==> src/rtl/fetch_unit_if.sv <==
// Instruction memory request/acknowledge bus between the fetch stage and instruction memory.
interface fetch_unit_if #(
    parameter int ADDR_W  = 8,
    parameter int INSTR_W = 8
);
    logic               req;
    logic [ADDR_W-1:0]  addr;
    logic [INSTR_W-1:0] rdata;
    logic               ack;

    modport master (output req, output addr, input rdata, input ack);
    modport slave  (input req, input addr, output rdata, output ack);
endinterface

==> src/rtl/fetch_unit.sv <==
// Instruction fetch stage: holds the PC, fetches over a req/ack bus into the instruction
// register, and advances the PC (sequential or jump) once the datapath signals completion.
module fetch_unit #(
    parameter int                ADDR_W   = 8,
    parameter int                INSTR_W  = 8,
    parameter logic [ADDR_W-1:0] RESET_PC = '0
) (
    input  logic               clk,
    input  logic               rst_n,
    fetch_unit_if.master       imem,
    output logic [INSTR_W-1:0] instr,
    output logic [2:0]         opcode,
    output logic               instr_valid,
    input  logic               exec_done,
    input  logic               j,
    input  logic               jc,
    input  logic               neq,
    input  logic               eq,
    input  logic [ADDR_W-1:0]  jmp_addr,
    input  logic               halt,
    output logic [ADDR_W-1:0]  pc,
    output logic               halted
);
    typedef enum logic [1:0] {
        S_IDLE  = 2'd0,
        S_FETCH = 2'd1,
        S_EXEC  = 2'd2,
        S_HALT  = 2'd3
    } state_t;

    state_t             r_state;
    state_t             w_state_next;
    logic [ADDR_W-1:0]  r_pc;
    logic [INSTR_W-1:0] r_instr;
    logic               w_fetch_fire;
    logic               w_exec_fire;
    logic               w_taken;

    assign w_fetch_fire = (r_state == S_FETCH) && imem.ack;
    assign w_exec_fire  = (r_state == S_EXEC) && exec_done;
    // eq ^ neq is true exactly when the comparison matches the requested sense
    assign w_taken      = j | (jc & (eq ^ neq));

    always_ff @(posedge clk) begin
        if (!rst_n) begin
            r_state <= S_IDLE;
        end else begin
            r_state <= w_state_next;
        end
    end

    always_comb begin
        w_state_next = r_state;
        case (r_state)
            S_IDLE:  w_state_next = S_FETCH;
            S_FETCH: if (imem.ack) w_state_next = S_EXEC;
            S_EXEC:  if (exec_done) w_state_next = halt ? S_HALT : S_FETCH;
            S_HALT:  w_state_next = S_HALT;
            default: w_state_next = S_IDLE;
        endcase
    end

    always_ff @(posedge clk) begin
        if (!rst_n) begin
            r_pc    <= RESET_PC;
            r_instr <= '0;
        end else begin
            if (w_fetch_fire) begin
                r_instr <= imem.rdata;
            end
            if (w_exec_fire) begin
                r_pc <= w_taken ? jmp_addr : r_pc + 1'b1;
            end
        end
    end

    assign imem.req    = (r_state == S_FETCH);
    assign imem.addr   = r_pc;
    assign instr       = r_instr;
    assign opcode      = r_instr[INSTR_W-1 -: 3];
    assign instr_valid = (r_state == S_EXEC);
    assign halted      = (r_state == S_HALT);
    assign pc          = r_pc;
endmodule
==> src/flat_wrapper.sv <==
// flat-port wrapper written by rule: the top's interface ports become plain ports
module fetch_unit_flat 
#(
    parameter int                ADDR_W   = 8,
    parameter int                INSTR_W  = 8,
    parameter logic [ADDR_W-1:0] RESET_PC = '0
)
  (clk, rst_n, instr, opcode, instr_valid, exec_done, j, jc, neq, eq, jmp_addr, halt, pc, halted, imem_req, imem_addr, imem_rdata, imem_ack);
  fetch_unit_if #(.ADDR_W(ADDR_W), .INSTR_W(INSTR_W)) imem_i ();
  input  logic clk;
  input  logic rst_n;
  output logic [INSTR_W-1:0] instr;
  output logic [2:0] opcode;
  output logic instr_valid;
  input  logic exec_done;
  input  logic j;
  input  logic jc;
  input  logic neq;
  input  logic eq;
  input  logic [ADDR_W-1:0] jmp_addr;
  input  logic halt;
  output logic [ADDR_W-1:0] pc;
  output logic halted;
  output wire logic [$bits(imem_i.req)-1:0] imem_req;
  output wire logic [$bits(imem_i.addr)-1:0] imem_addr;
  input wire logic [$bits(imem_i.rdata)-1:0] imem_rdata;
  input wire logic [$bits(imem_i.ack)-1:0] imem_ack;
  assign imem_req = imem_i.req;
  assign imem_addr = imem_i.addr;
  assign imem_i.rdata = imem_rdata;
  assign imem_i.ack = imem_ack;
  fetch_unit #(.ADDR_W(ADDR_W), .INSTR_W(INSTR_W), .RESET_PC(RESET_PC)) u_core (.clk(clk), .rst_n(rst_n), .imem(imem_i), .instr(instr), .opcode(opcode), .instr_valid(instr_valid), .exec_done(exec_done), .j(j), .jc(jc), .neq(neq), .eq(eq), .jmp_addr(jmp_addr), .halt(halt), .pc(pc), .halted(halted));
endmodule
==> config.mk <==
export PLATFORM = asap7
export DESIGN_NAME = fetch_unit_flat
export DESIGN_NICKNAME = d
export VERILOG_FILES = /design/src/rtl/fetch_unit_if.sv /design/src/rtl/fetch_unit.sv /design/src/flat_wrapper.sv
export SDC_FILE = /design/constraint.sdc
export NUM_CORES = 1
export LEC_CHECK = 0
export ABC_AREA = 0
export BUFFER_PORTS_ARGS = -buffer_cell BUFx2_ASAP7_75t_R
export CAP_MARGIN = 10
export CORE_MARGIN = 0.5
export CORE_UTILIZATION = 30
export CORNER = BC
export CTS_BUF_LIST = BUFx16f_ASAP7_75t_R
export DETAILED_ROUTE_END_ITERATION = 10
export PLACE_DENSITY = 0.54
export SYNTH_ARGS = -nofsm -noshare
export SYNTH_HDL_FRONTEND = slang
export SYNTH_SLANG_ARGS = --single-unit
==> constraint.sdc <==
# times in ps, capacitances in fF
create_clock -name clk -period 223 [get_ports clk]
set_clock_uncertainty 20 [all_clocks]
set_input_delay 33.45 -clock clk [delete_from_list [all_inputs] [get_ports clk]]
set_output_delay 33.45 -clock clk [all_outputs]
set_load 0.5 [all_outputs]
; ---- After elaboration in Yosys (flattened, before gate mapping)
; Cells that the tools add are included.
[classes]
add_sub_neg = 1
multipliers = 0
div = 0
order_cmp = 0
eq_ne = 5
shift = 0
mux = 5
n_bitwise = 3
reduce_logical = 4
[ops]
columns = operator, count
row1 = 8-bit by 1-bit adder with 8-bit output (second input constant), 1
row2 = 8-bit two-way mux, 1
row3 = 2-bit case mux with 4 select lines, 1
row4 = 2-bit two-way mux, 3
row5 = 2-bit equality test (second input constant), 2
row6 = 2-bit by 1-bit inequality test with 1-bit output (second input constant), 2
row7 = 2-bit by 1-bit equality test with 1-bit output (second input constant), 1
row8 = 1-bit logical AND, 2
row9 = 2-bit zero test, 1
row10 = 2-bit AND reduction, 1
row11 = 1-bit AND, 1
row12 = 1-bit OR, 1
row13 = 1-bit XOR, 1
[totals]
register_bits = 18
latch_bits = 0
ramBits = 0
romBits = 0
in_bits = 25
word_cells = 21
memories = 0

; ---- Longest topological paths before layout
; Gate-level depths: netlist (run 1).
[logic_depth]
depth_word = 4
mapped_depth = 6
ltp_nobuf = 4

; ---- Least setup slack after synthesis (run 1)
; No wires, ideal clock.
[synth_path]
path_kind = reg-to-reg
startpoint = register u_core.r_state[1]
endpoint = register u_core.r_instr[6] (netlist: u_core.instr[6])
arrival_ps = 146.1
required_time_ps = 187.8
path_slack_ps = 41.7
path_stages_with_launch = 7
n_path_buf = 2
synth_period_minus_slack_ps = 181.3
path_cell_list = DFFHQNx1 INVx2 OR3x1 BUFx3 BUFx3 NAND2x1 OA211x2
[synth_between]
elab_chain_len = 2
[synth_rtl]
columns = item, line_no
row1 = start: declaration, fetch_unit.sv:31  ; state_t r_state;
row2 = start signal: assignment, fetch_unit.sv:48  ; r_state <= w_state_next;
row3 = 2-bit by 1-bit equality test with 1-bit output, fetch_unit.sv:39  ; assign w_fetch_fire = (r_state == S_FETCH) && imem.ack;
row4 = 1-bit logical AND, fetch_unit.sv:39
row5 = end signal: assignment, fetch_unit.sv:69  ; r_instr <= imem.rdata;
row6 = end: declaration, fetch_unit.sv:34  ; logic [INSTR_W-1:0] r_instr;
; Every way passes these cells.
; A chain may end at the register's enable or synchronous reset.

; ---- Worst setup path after layout (run 1)
[layout_path]
startpoint = register u_core.r_state[0]
endpoint = register u_core.r_pc[7] (netlist: u_core.imem.addr[7])
[layout_between]
elab_chain_len = 2
[layout_rtl]
columns = item, line_no
row1 = 2-bit equality test, fetch_unit.sv:40  ; assign w_exec_fire = (r_state == S_EXEC) && exec_done;
row2 = 1-bit logical AND, fetch_unit.sv:40
row3 = end signal: assignment, fetch_unit.sv:72  ; r_pc <= w_taken ? jmp_addr : r_pc + 1'b1;
row4 = end: declaration, fetch_unit.sv:33  ; logic [ADDR_W-1:0] r_pc;
; Every way passes these cells.

==> results of run 1 <==
## how the worst max path moves through the flow
stage                                      to              start
after floorplan               u_core.instr[6]  u_core.r_state[1]
after global placement    u_core.imem.addr[7]                neq
after detailed placement  u_core.imem.addr[7]                neq
after CTS                 u_core.imem.addr[7]  u_core.r_state[0]
after global routing      u_core.imem.addr[7]  u_core.r_state[0]
final                     u_core.imem.addr[7]  u_core.r_state[0]
## worst register-to-register path, delay by kind of cell (launching register included)
kind / cells / stage delay [ps]
simple gates: 3 / 96
flops: 1 / 47
buf+inv: 1 / 17
## through the flow
step                      setup slack (ps)  cell area [um2]
after floorplan                       41.7             16.2
after global placement                37.7             20.3
after detailed placement              36.0             20.3
after CTS                             38.7             21.4
after global routing                  33.5             21.4
final                                 37.9             21.4
## final cells by class
type                       instances  area [um2]  share of cell area
clock inverter                     1      0.0583             0.00273
timing repair buffer              55        4.02               0.188
multi-input combinational         81        8.47               0.397
inverter                          23        1.02              0.0478
sequential                        18        5.25               0.246
clock buffer                       3       0.962              0.0451
tap                               54        1.57              0.0737
## sequential cells by signal, indices dropped and copies added, names as in the netlist
| signal | cells |
|---|---|
| u_core.instr | 8 |
| u_core.r_state | 2 |
| u_core.imem.addr | 8 |
## synth_stat cells
cell type,number,area (um2)
OAI21x1,2,0.233
OR5x1,1,0.117
BUFx2,13,0.948
OR4x2,2,0.233
AND4x2,3,0.350
NOR2x1,4,0.350
OA211x2,10,1.17
AND2x2,7,0.612
AO221x1,1,0.146
AND4x1,4,0.408
XOR2x2,1,0.160
OR4x1,3,0.306
AOI22x1,1,0.146
OR2x2,3,0.262
OR3x1,3,0.262
OA21x2,6,0.612
OR3x4,1,0.131
BUFx6f,1,0.146
OA221x2,1,0.233
AND5x1,2,0.233
DFFHQNx1,18,5.25
AND3x1,6,0.525
XNOR2x1,1,0.175
NAND2x1,9,0.787
AO21x1,5,0.437
AO32x1,5,0.583
INVx2,1,0.0583
INVx1,22,0.962
BUFx3,4,0.350
## metal layers
metal | part of all wire | GRT usage | wire length, um
M7 | 0 | 0 | 0
M3 | 0.45 | 0.117 | 149
M6 | 0 | 0 | 0
M4 | 0.082 | 0.0164 | 27
M2 | 0.39 | 0.135 | 127
M5 | 0.070 | 0.0311 | 23
## layout by cell type (no fill, tap or decap)
| master | synthesis | routed |
|---|---|---|
| AND2x2 | 7 | 7 |
| OA221x2 | 1 | 1 |
| AO221x1 | 1 | 1 |
| AO21x1 | 5 | 5 |
| BUFx2 | 13 | 54 |
| XNOR2x1 | 1 | 1 |
| INVx2 | 1 | 2 |
| BUFx3 | 4 | 1 |
| OR5x1 | 1 | 1 |
| DFFHQNx1 | 18 | 18 |
| NOR2x1 | 4 | 4 |
| AND4x1 | 4 | 4 |
| XOR2x2 | 1 | 1 |
| AOI22x1 | 1 | 1 |
| OA21x2 | 6 | 6 |
| BUFx16f | 0 | 3 |
| AND3x1 | 6 | 6 |
| OR4x2 | 2 | 2 |
| OR3x1 | 3 | 3 |
| AND5x1 | 2 | 2 |
| OA211x2 | 10 | 10 |
| NAND2x1 | 9 | 9 |
| OR3x4 | 1 | 1 |
| INVx1 | 22 | 22 |
| OR4x1 | 3 | 3 |
| OR2x2 | 3 | 3 |
| OAI21x1 | 2 | 2 |
| AND4x2 | 3 | 3 |
| AO32x1 | 5 | 5 |
## where the power goes
part           switching, W  leakage, nW  internal, W  total [W]
combinational     0.0000295         9.68    0.0000376  0.0000670
sequential       0.00000657         2.94     0.000133   0.000139
clock             0.0000512         1.01     0.000124   0.000175
## logic make-up after synthesis
| kind of cell | synth area share |
|---|---|
| xor gates and xnor gates | 0.0207 |
| AOI/OAI and AO/OA | 0.220 |
| DFF | 0.324 |
| buffers and inverters | 0.152 |
| and+or+nand+nor | 0.283 |
==> results.py, run 1 <==
metrics = {
    "clock_tree": {
        "ctsHtreeMaxLevel": 1,
        "cts_buffer_depth": 2,
        "cts_setup_buffers": 0,
        "cts_tree": "built",
        "clk_pin_slew_ps": 8,
        "cts_buffers": 3,
        "clkLatencyLatePin_ps": 28,
        "hold_buffers": 0,
        "cts_resized": 0,
        "cts-root-buf": "BUFx16f",
        "clock_sinks": 18,
    },
    "synthesis": {
        "syn_inst": 140,
        "synth_fp_nets": 165,
        "ys_seq_elements": 18,
        "ys_seq_area_frac": 0.324,
        "synth_area_per_cell_um2": 0.116,
        "yosysUniqueCellTypes": 29,
        "ys_warn_count": 1,
        "netlist_area_um2": 16.2,
    },
    "placement": {
        "gp_congestion": 0.507,
        "dp_hpwl_um": 254,
        "numPortBuffers": 54,
        "dp_cells": 231,
    },
    "sta": {
        "tightest_slew_ps": 62.5,
        "setup_violations": 0,
        "fmax_ghz": 5.40,
        "finalCritPeriodShare": 0.830,
        "final_hold_viol_count": 0,
        "relSlewSlack": 0.805,
        "fin_setup_tns_ps": 0,
        "hold_ws_ps": 6.29,
        "drv_slew": 0,
        "fin_crit_ps": 185,
        "rsz0062_at_grt": "no",
    },
    "grt": {
        "grt_overflow": 0,
        "grt_max_degree": 27,
        "track_usage": 0.0613,
        "grt_pass1_vias": 1380,
        "grt_pass1_wl_um": 544,
    },
    "finish": {
        "fin_util": 0.402,
        "num-nets-final": 207,
        "num_antenna_cells": 0,
        "drive_gt1_frac": 0.519,
        "fillers": 296,
        "stdcell_count": 235,
        "syn_to_final_growth_pct": 32.0,
    },
    "floorplan": {
        "num_rows": 27,
        "die_h_um": 8.34,
        "start_util": 0.305,
        "pin_count": 55,
        "die_area_um2": 69.6,
        "coreArea_um2": 53.1,
        "die_w_um": 8.34,
    },
    "drt": {
        "dr_total_vias": 1345,
        "viasPerCell": 5.72,
        "first_pass_iters": 3,
        "drt_wl_total_um": 328,
        "ant_nets": 0,
        "post_drt_wl_per_cell_um": 1.40,
        "drcViolationCount": 0,
        "drt-initial-drc-count": 33,
    },
    "worst_setup_path": {
        "cp-start-kind": "flop",
        "path_buf_inv": 1,
        "reg2reg_from": "u_core.r_state[0]",
        "crit_arrival_ps": 188,
        "cp.depth": 4,
        "r2r_end": "u_core.imem.addr[7]",
        "r2r_cells": 4,
        "worst-setup-path-type": "flop to flop",
        "path_delay_family": "simple AND/OR/NAND/NOR gates",
        "end_kind": "flop",
        "reg2reg_setup_slack_ps": 38,
        "worst_path_largest_cell_delay_ps": 47,
        "crit_chain": "INVx1, OR3x1, OR3x4, AND4x2",
        "cpMaxStageDelayCell": "DFFHQNx1",
        "crit_fanout": 9,
        "required_ps": 226,
    },
    "run_status": {
        "status": "completed",
    },
    "pwr": {
        "p_leak_nw": 13.6,
        "power.density_nw_per_um2": 17900,
        "p_total_w": 0.000382,
        "vdd_ir_drop_max_mv": 4.18,
    },
    "min_path": {
        "hold_class": "primary input to flop",
        "holdPathStages": 2,
        "hold_end": "u_core.instr[4]",
        "holdCritStartpoint": "imem_rdata[4]",
    },
    "run": {
        "cap_violations": 0,
    },
}
Power figures use the tool's default switching activity.
==> run 2, diff against run 1 <==
--- a/config.mk
+++ b/config.mk
@@ -5,7 +5,7 @@
 export SDC_FILE = /design/constraint.sdc
 export NUM_CORES = 1
 export LEC_CHECK = 0
-export ABC_AREA = 0
+export ABC_AREA = 1
 export BUFFER_PORTS_ARGS = -buffer_cell BUFx2_ASAP7_75t_R
 export CAP_MARGIN = 10
 export CORE_MARGIN = 0.5
@@ -13,7 +13,7 @@
 export CORNER = BC
 export CTS_BUF_LIST = BUFx16f_ASAP7_75t_R
 export DETAILED_ROUTE_END_ITERATION = 10
-export PLACE_DENSITY = 0.54
+export PLACE_DENSITY = 0.56
 export SYNTH_ARGS = -nofsm -noshare
 export SYNTH_HDL_FRONTEND = slang
 export SYNTH_SLANG_ARGS = --single-unit
==> constraint.sdc (replaced) <==
# times in ps, capacitances in fF
create_clock -name clk -period 151 [get_ports clk]
set_clock_uncertainty 20 [all_clocks]
set_input_delay 22.65 -clock clk [delete_from_list [all_inputs] [get_ports clk]]
set_output_delay 22.65 -clock clk [all_outputs]
set_load 0.5 [all_outputs]
==> run 2 against run 1 <==
  * The flow now finishes with violations (negative setup slack)
  * Sequential power increased by 49%
  * Flip-flop and latch count stayed put
  * Critical path depth unchanged
  * Power increased by 64%
  * Cell area increased by 23%
  * Count of clock-buffer cells in the layout unchanged
  * Sequential share of layout area is 4.4 points lower
  * Routed wire length grew 8.2%
  * Via count grew 6.3%
  * Clock power up 49%
  * Critical path type is now flop to primary output
==> results.py, run 2 <==
metrics = {
    "run_status": {
        "status": "finished, violations left",
        "violations": "negative setup slack",
    },
    "floorplan": {
        "die_area_um2": 71.4,
        "die_w_um": 8.45,
        "coreArea_um2": 53.9,
        "pin_count": 55,
        "die_h_um": 8.45,
        "num_rows": 27,
        "start_util": 0.309,
    },
    "sta": {
        "setup_violations": 19,
        "tightest_slew_ps": 41.6,
        "finalCritPeriodShare": 1.06,
        "fin_ws_ps": -8.94,
        "final_hold_viol_count": 0,
        "rsz0062_at_grt": "yes",
        "relSlewSlack": 0.870,
        "drv_slew": 0,
        "fin_setup_tns_ps": -96.8,
        "fin_crit_ps": 160,
        "fmax_ghz": 6.25,
        "hold_ws_ps": 1.43,
    },
    "synthesis": {
        "ys_top_cells_by_count": "23 x INVx1, 20 x OA21x2, 18 x DFFHQNx1, 14 x AOI21x1, 12 x BUFx2",
        "ys_seq_area_frac": 0.315,
        "synth_top_cells_by_area": "DFFHQNx1 32%, OA21x2 12%, AOI21x1 9.8%",
        "synth_flop_cell": "DFFHQNx1",
        "synth.top_cell.area_share": 0.315,
        "synth_area_per_cell_um2": 0.116,
        "ys_warn_count": 1,
        "yosysMostFrequentCell": "INVx1",
        "synth.largest_area_cell": "DFFHQNx1",
        "ys_seq_elements": 18,
        "netlist_area_um2": 16.7,
        "syn_inst": 144,
        "synth_fp_nets": 169,
        "yosysUniqueCellTypes": 18,
        "async_flop_share": 0,
    },
    "finish": {
        "final_cell_mix": "58 x BUFx2, 34 x BUFx3, 20 x OA21x2",
        "drive_gt1_frac": 0.643,
        "num-nets-final": 256,
        "mostFrequentLayoutCell": "BUFx2",
        "num_antenna_cells": 0,
        "syn_to_final_growth_pct": 58.2,
        "fillers": 317,
    },
    "grt": {
        "grt_pass1_wl_um": 595,
        "grt_overflow": 0,
        "grt_max_degree": 11,
        "track_usage": 0.0674,
        "grt_pass1_vias": 1473,
    },
    "worst_setup_path": {
        "required_ps": 108,
        "end_kind": "primary output",
        "crit_fanout": 3,
        "cpMaxStageDelayCell": "DFFHQNx2",
        "worst_path_largest_cell_delay_ps": 48,
        "crit_chain": "INVx4, BUFx6f, NOR2x2, BUFx3",
        "cp-start-kind": "flop",
        "worst-setup-path-type": "flop to primary output",
        "crit_arrival_ps": 117,
    },
    "drt": {
        "dr_total_vias": 1430,
        "post_drt_wl_per_cell_um": 1.25,
        "first_pass_iters": 3,
        "drt-initial-drc-count": 18,
        "drcViolationCount": 0,
        "dr_wl_m3_um": 164,
        "ant_nets": 0,
        "drt_wl_total_um": 355,
        "viasPerCell": 5.04,
        "wl_m4_um": 39,
        "wl_m2_um": 141,
    },
    "clock_tree": {
        "clk_pin_slew_ps": 8,
        "ctsHtreeMaxLevel": 1,
        "cts_buffer_depth": 2,
        "clkLatencyLatePin_ps": 28,
        "clock_sinks": 18,
        "cts_tree": "built",
        "cts-root-buf": "BUFx16f",
        "cts_buffers": 3,
    },
    "pwr": {
        "vdd_ir_drop_max_mv": 6.42,
        "power.density_nw_per_um2": 23700,
        "p_leak_nw": 18.2,
        "p_total_w": 0.000625,
    },
    "min_path": {
        "hold_class": "primary input to flop",
    },
    "placement": {
        "dp_hpwl_um": 281,
        "gp_congestion": 0.507,
        "place_ws_ps": -8.16,
        "numPortBuffers": 54,
    },
    "run": {
        "cap_violations": 0,
    },
}
[run 2: cell count changes in the layout (fill, tap and decap cells not counted), sizes merged, moves of 5 or more]
cell / before / now
OAI21: 2 / 9
OR4: 5 / 0
AND4: 7 / 0
OA211: 10 / 0
AOI21: 0 / 14
INV: 24 / 29
NOR2: 4 / 11
OA21: 6 / 20
AO32: 5 / 0
BUF: 58 / 98
[run 2: power breakdown]
group / switching, W / internal, W
Sequential: 0.00000733 / 0.000199
Combinational: 0.0000667 / 0.0000899
Clock: 0.0000780 / 0.000183
Total: 0.000152 / 0.000473
[run 2: area by class of cell]
cell class | count | area, um2 | area share
clock buffers | 3 | 0.962 | 0.0365
clock inverters | 1 | 0.0583 | 0.00221
inverters | 28 | 1.52 | 0.0576
multi-input cells | 85 | 9.29 | 0.353
flip-flops and latches | 18 | 5.31 | 0.201
well taps | 54 | 1.57 | 0.0598
repair buffers | 95 | 7.64 | 0.290
[run 2: per-layer routing]
layer	track usage	vias to the layer above	part of all wire
M1	-	620	-
M2	0.143	716	0.40
M3	0.141	76	0.46
M4	0.0210	18	0.11
M5	0.0208	0	0.028
M6	0	0	0
M7	0	-	0
[run 2: critical path: cells and delay by family (launching register included)]
family	cells	cell delay, ps
and+or+nand+nor	1	6
DFF	1	48
buffers and inverters	3	35
[run 2: cells by family after synthesis]
logic type | synth area share
AND/OR/NAND/NOR | 0.184
AO/OA/AOI/OAI | 0.331
buffers and inverters | 0.141
flip-flops | 0.315
XOR/XNOR | 0.0289
[run 2: final timing paths]
check / from / endpoint / cells past startpoint / slack (ps)
worst max-delay path: u_core.r_state[1] / imem_req / 4 / -9
worst min-delay path: imem_rdata[2] / u_core.instr[2] / 3 / 1
worst max register to register: u_core.r_state[1] / u_core.instr[1] / 4 / -7
worst min register to register: u_core.imem.addr[7] / u_core.imem.addr[7] / 2 / 33
[run 2: what timing repair did]
action | 4_1_cts | 5_1_grt
setup buffers | 7 | 1
endpoints found under the setup margin | 22 | 26
pin swaps | 8 | 2
hold buffers | 10 | 0
endpoints found under the hold margin | 10 | 0
gates resized for setup | 20 | 4
[run 2: per-stage QoR]
stage	std cells	util	instance area (um2)
floorplan	144	-	16.8
global placement	262	0.433	23.3
detailed placement	262	0.433	23.3
CTS	283	0.486	26.2
global route	284	0.489	26.3
finish	284	0.489	26.3
==> run 3, diff against run 2 <==
--- a/config.mk
+++ b/config.mk
@@ -8,12 +8,15 @@
 export ABC_AREA = 1
 export BUFFER_PORTS_ARGS = -buffer_cell BUFx2_ASAP7_75t_R
 export CAP_MARGIN = 10
+export CELL_PAD_IN_SITES_DETAIL_PLACEMENT = 1
+export CELL_PAD_IN_SITES_GLOBAL_PLACEMENT = 2
 export CORE_MARGIN = 0.5
-export CORE_UTILIZATION = 30
+export CORE_UTILIZATION = 25
 export CORNER = BC
 export CTS_BUF_LIST = BUFx16f_ASAP7_75t_R
 export DETAILED_ROUTE_END_ITERATION = 10
-export PLACE_DENSITY = 0.56
+export HOLD_SLACK_MARGIN = 6.0
+export PLACE_DENSITY = 0.75
 export SYNTH_ARGS = -nofsm -noshare
 export SYNTH_HDL_FRONTEND = slang
 export SYNTH_SLANG_ARGS = --single-unit
==> run 3 against run 2 <==
  * The run still ends with negative setup slack unresolved
  * Clock power hardly changed
  * Core utilization is 5.9 points lower
  * Die area is 18% higher
  * Count of clock-buffer cells in the layout stayed put
  * Non-clock buffer count is 18 higher
  * Sequential share of layout area is 1.3 points lower
  * Sequential power hardly changed
  * Flip-flop and latch count stayed put
  * Hold slack better by 7.5 ps
  * Register-to-register slack worse by 8 ps
  * Highest routed layer unchanged
==> results.py, run 3 (synthesis gave the netlist of run 2 again) <==
metrics = {
    "run_status": {
        "status": "finished, violations left",
        "violations": "negative setup slack",
    },
    "drt": {
        "dr_wl_m3_um": 229,
        "ant_nets": 0,
        "wl_m4_um": 33,
        "dr_total_vias": 1564,
        "drcViolationCount": 0,
        "post_drt_wl_per_cell_um": 1.44,
        "drt-initial-drc-count": 15,
        "viasPerCell": 5.06,
        "wl_m2_um": 169,
        "drt_wl_total_um": 445,
        "first_pass_iters": 2,
    },
    "clock_tree": {
        "clk_pin_slew_ps": 8,
        "clock_sinks": 18,
        "cts_tree": "built",
        "cts_buffers": 3,
        "cts-root-buf": "BUFx16f",
        "ctsHtreeMaxLevel": 1,
        "cts_buffer_depth": 2,
        "clkLatencyLatePin_ps": 28,
    },
    "worst_setup_path": {
        "cp-start-kind": "flop",
        "required_ps": 108,
        "reg2reg_setup_slack_ps": -15,
        "reg2reg_from": "u_core.r_state[1]",
        "r2r_cells": 7,
        "r2r_end": "u_core.r_state[1]",
        "crit_fanout": 2,
        "end_kind": "primary output",
        "crit_arrival_ps": 126,
        "worst-setup-path-type": "flop to primary output",
    },
    "floorplan": {
        "coreArea_um2": 65.6,
        "die_h_um": 9.16,
        "start_util": 0.254,
        "num_rows": 30,
        "die_w_um": 9.16,
        "pin_count": 55,
        "die_area_um2": 83.9,
    },
    "min_path": {
        "hold_class": "primary input to flop",
        "holdPathStages": 3,
        "hold_end": "u_core.r_state[1]",
        "holdCritStartpoint": "imem_ack",
    },
    "sta": {
        "rsz0062_at_grt": "yes",
        "final_hold_viol_count": 0,
        "drv_slew": 0,
        "finalCritPeriodShare": 1.12,
        "fin_crit_ps": 169,
        "fmax_ghz": 5.93,
        "setup_violations": 21,
        "relSlewSlack": 0.823,
        "hold_ws_ps": 8.96,
        "fin_ws_ps": -17.5,
        "tightest_slew_ps": 56.6,
    },
    "placement": {
        "place_area_um2": 23.6,
        "gp_congestion": 0.528,
        "numPortBuffers": 54,
        "dp_hpwl_um": 313,
    },
    "run": {
        "cap_violations": 0,
    },
    "finish": {
        "fillers": 471,
        "mostFrequentLayoutCell": "BUFx2",
        "register_area_um2": 5.31,
        "num-nets-final": 275,
        "final_cell_mix": "75 x BUFx2, 32 x BUFx3, 20 x OA21x2",
        "final_area_um2": 28.2,
        "multi_input_area_um2": 9.43,
        "num_antenna_cells": 0,
        "drive_gt1_frac": 0.667,
        "syn_to_final_growth_pct": 69.4,
    },
    "pwr": {
        "power.density_nw_per_um2": 22900,
        "power_switching_w": 0.000161,
        "vdd_ir_drop_max_mv": 6.91,
        "p_int_w": 0.000486,
        "p_sw_frac": 0.248,
        "seqPwrFrac": 0.318,
        "clockPowerShare": 0.409,
        "p_leak_nw": 19.5,
        "p_comb_frac": 0.273,
    },
    "grt": {
        "grt_max_degree": 14,
        "grt_pass1_wl_um": 727,
        "grt_pass1_vias": 1657,
        "track_usage": 0.0687,
        "grt_overflow": 0,
    },
}
run 3: through the flow:
stage | util | setup slack, ps | setup TNS [ps] | power [W] | cells
after floorplan | - | -7.84 | -52.1 | 0.000290 | 144
after global placement | 0.359 | -12.1 | -142 | 0.000348 | 268
after detailed placement | 0.359 | -13.3 | -149 | 0.000348 | 268
after CTS | 0.424 | -17.6 | -146 | 0.000647 | 306
after global routing | 0.430 | -21.1 | -232 | 0.000663 | 309
final | 0.430 | -17.5 | -153 | 0.000647 | 309
run 3: per-layer routing:
metal | share of wire | track usage
M7 | 0 | 0
M6 | 0 | 0
M5 | 0.029 | 0.0250
M2 | 0.38 | 0.133
M3 | 0.51 | 0.145
M4 | 0.074 | 0.0293
run 3: how the worst max path moves through the flow:
stage,start,endpoint,depth (start not counted)
after global placement,eq,u_core.imem.addr[5],7
final,u_core.r_state[1],imem_req,5
after floorplan,u_core.imem.addr[0],u_core.imem.addr[7],6
after CTS,u_core.r_state[1],imem_req,5
after global routing,u_core.r_state[1],imem_req,5
after detailed placement,eq,u_core.imem.addr[5],7
run 3: final cells by class:
| class | count | share of cell area |
|---|---|---|
| clock inverters | 1 | 0.00207 |
| clock buffers | 3 | 0.0341 |
| repair buffers | 113 | 0.324 |
| multi-input cells | 86 | 0.335 |
| well taps | 60 | 0.0620 |
| flip-flops and latches | 18 | 0.188 |
| inverters | 28 | 0.0548 |
run 3: worst max-delay path, cell delays in order (launching register included):
cell and delay, ps:
DFFHQNx2 43, BUFx3 18, INVx4 6, BUFx6f 12, NOR2x2 6, BUFx3 12
run 3: power groups by stage:
stage	Clock (W)	Sequential, W	Combinational [W]
4_1_cts	0.000266	0.000206	0.000175
5_1_grt	0.000272	0.000206	0.000185
2_1_floorplan	0	0.000212	0.0000780
3_3_place_gp	0	0.000210	0.000138
3_5_place_dp	0	0.000210	0.000138
6_report	0.000264	0.000206	0.000176
run 3: repair_timing:
action / CTS / global route
endpoints found under the setup margin: 29 / 35
cloned: 1 / 0
hold buffers: 27 / 0
setup buffers: 6 / 3
gates resized for setup: 23 / 6
pin swaps: 8 / 0
hold endpoints to repair: 17 / 0
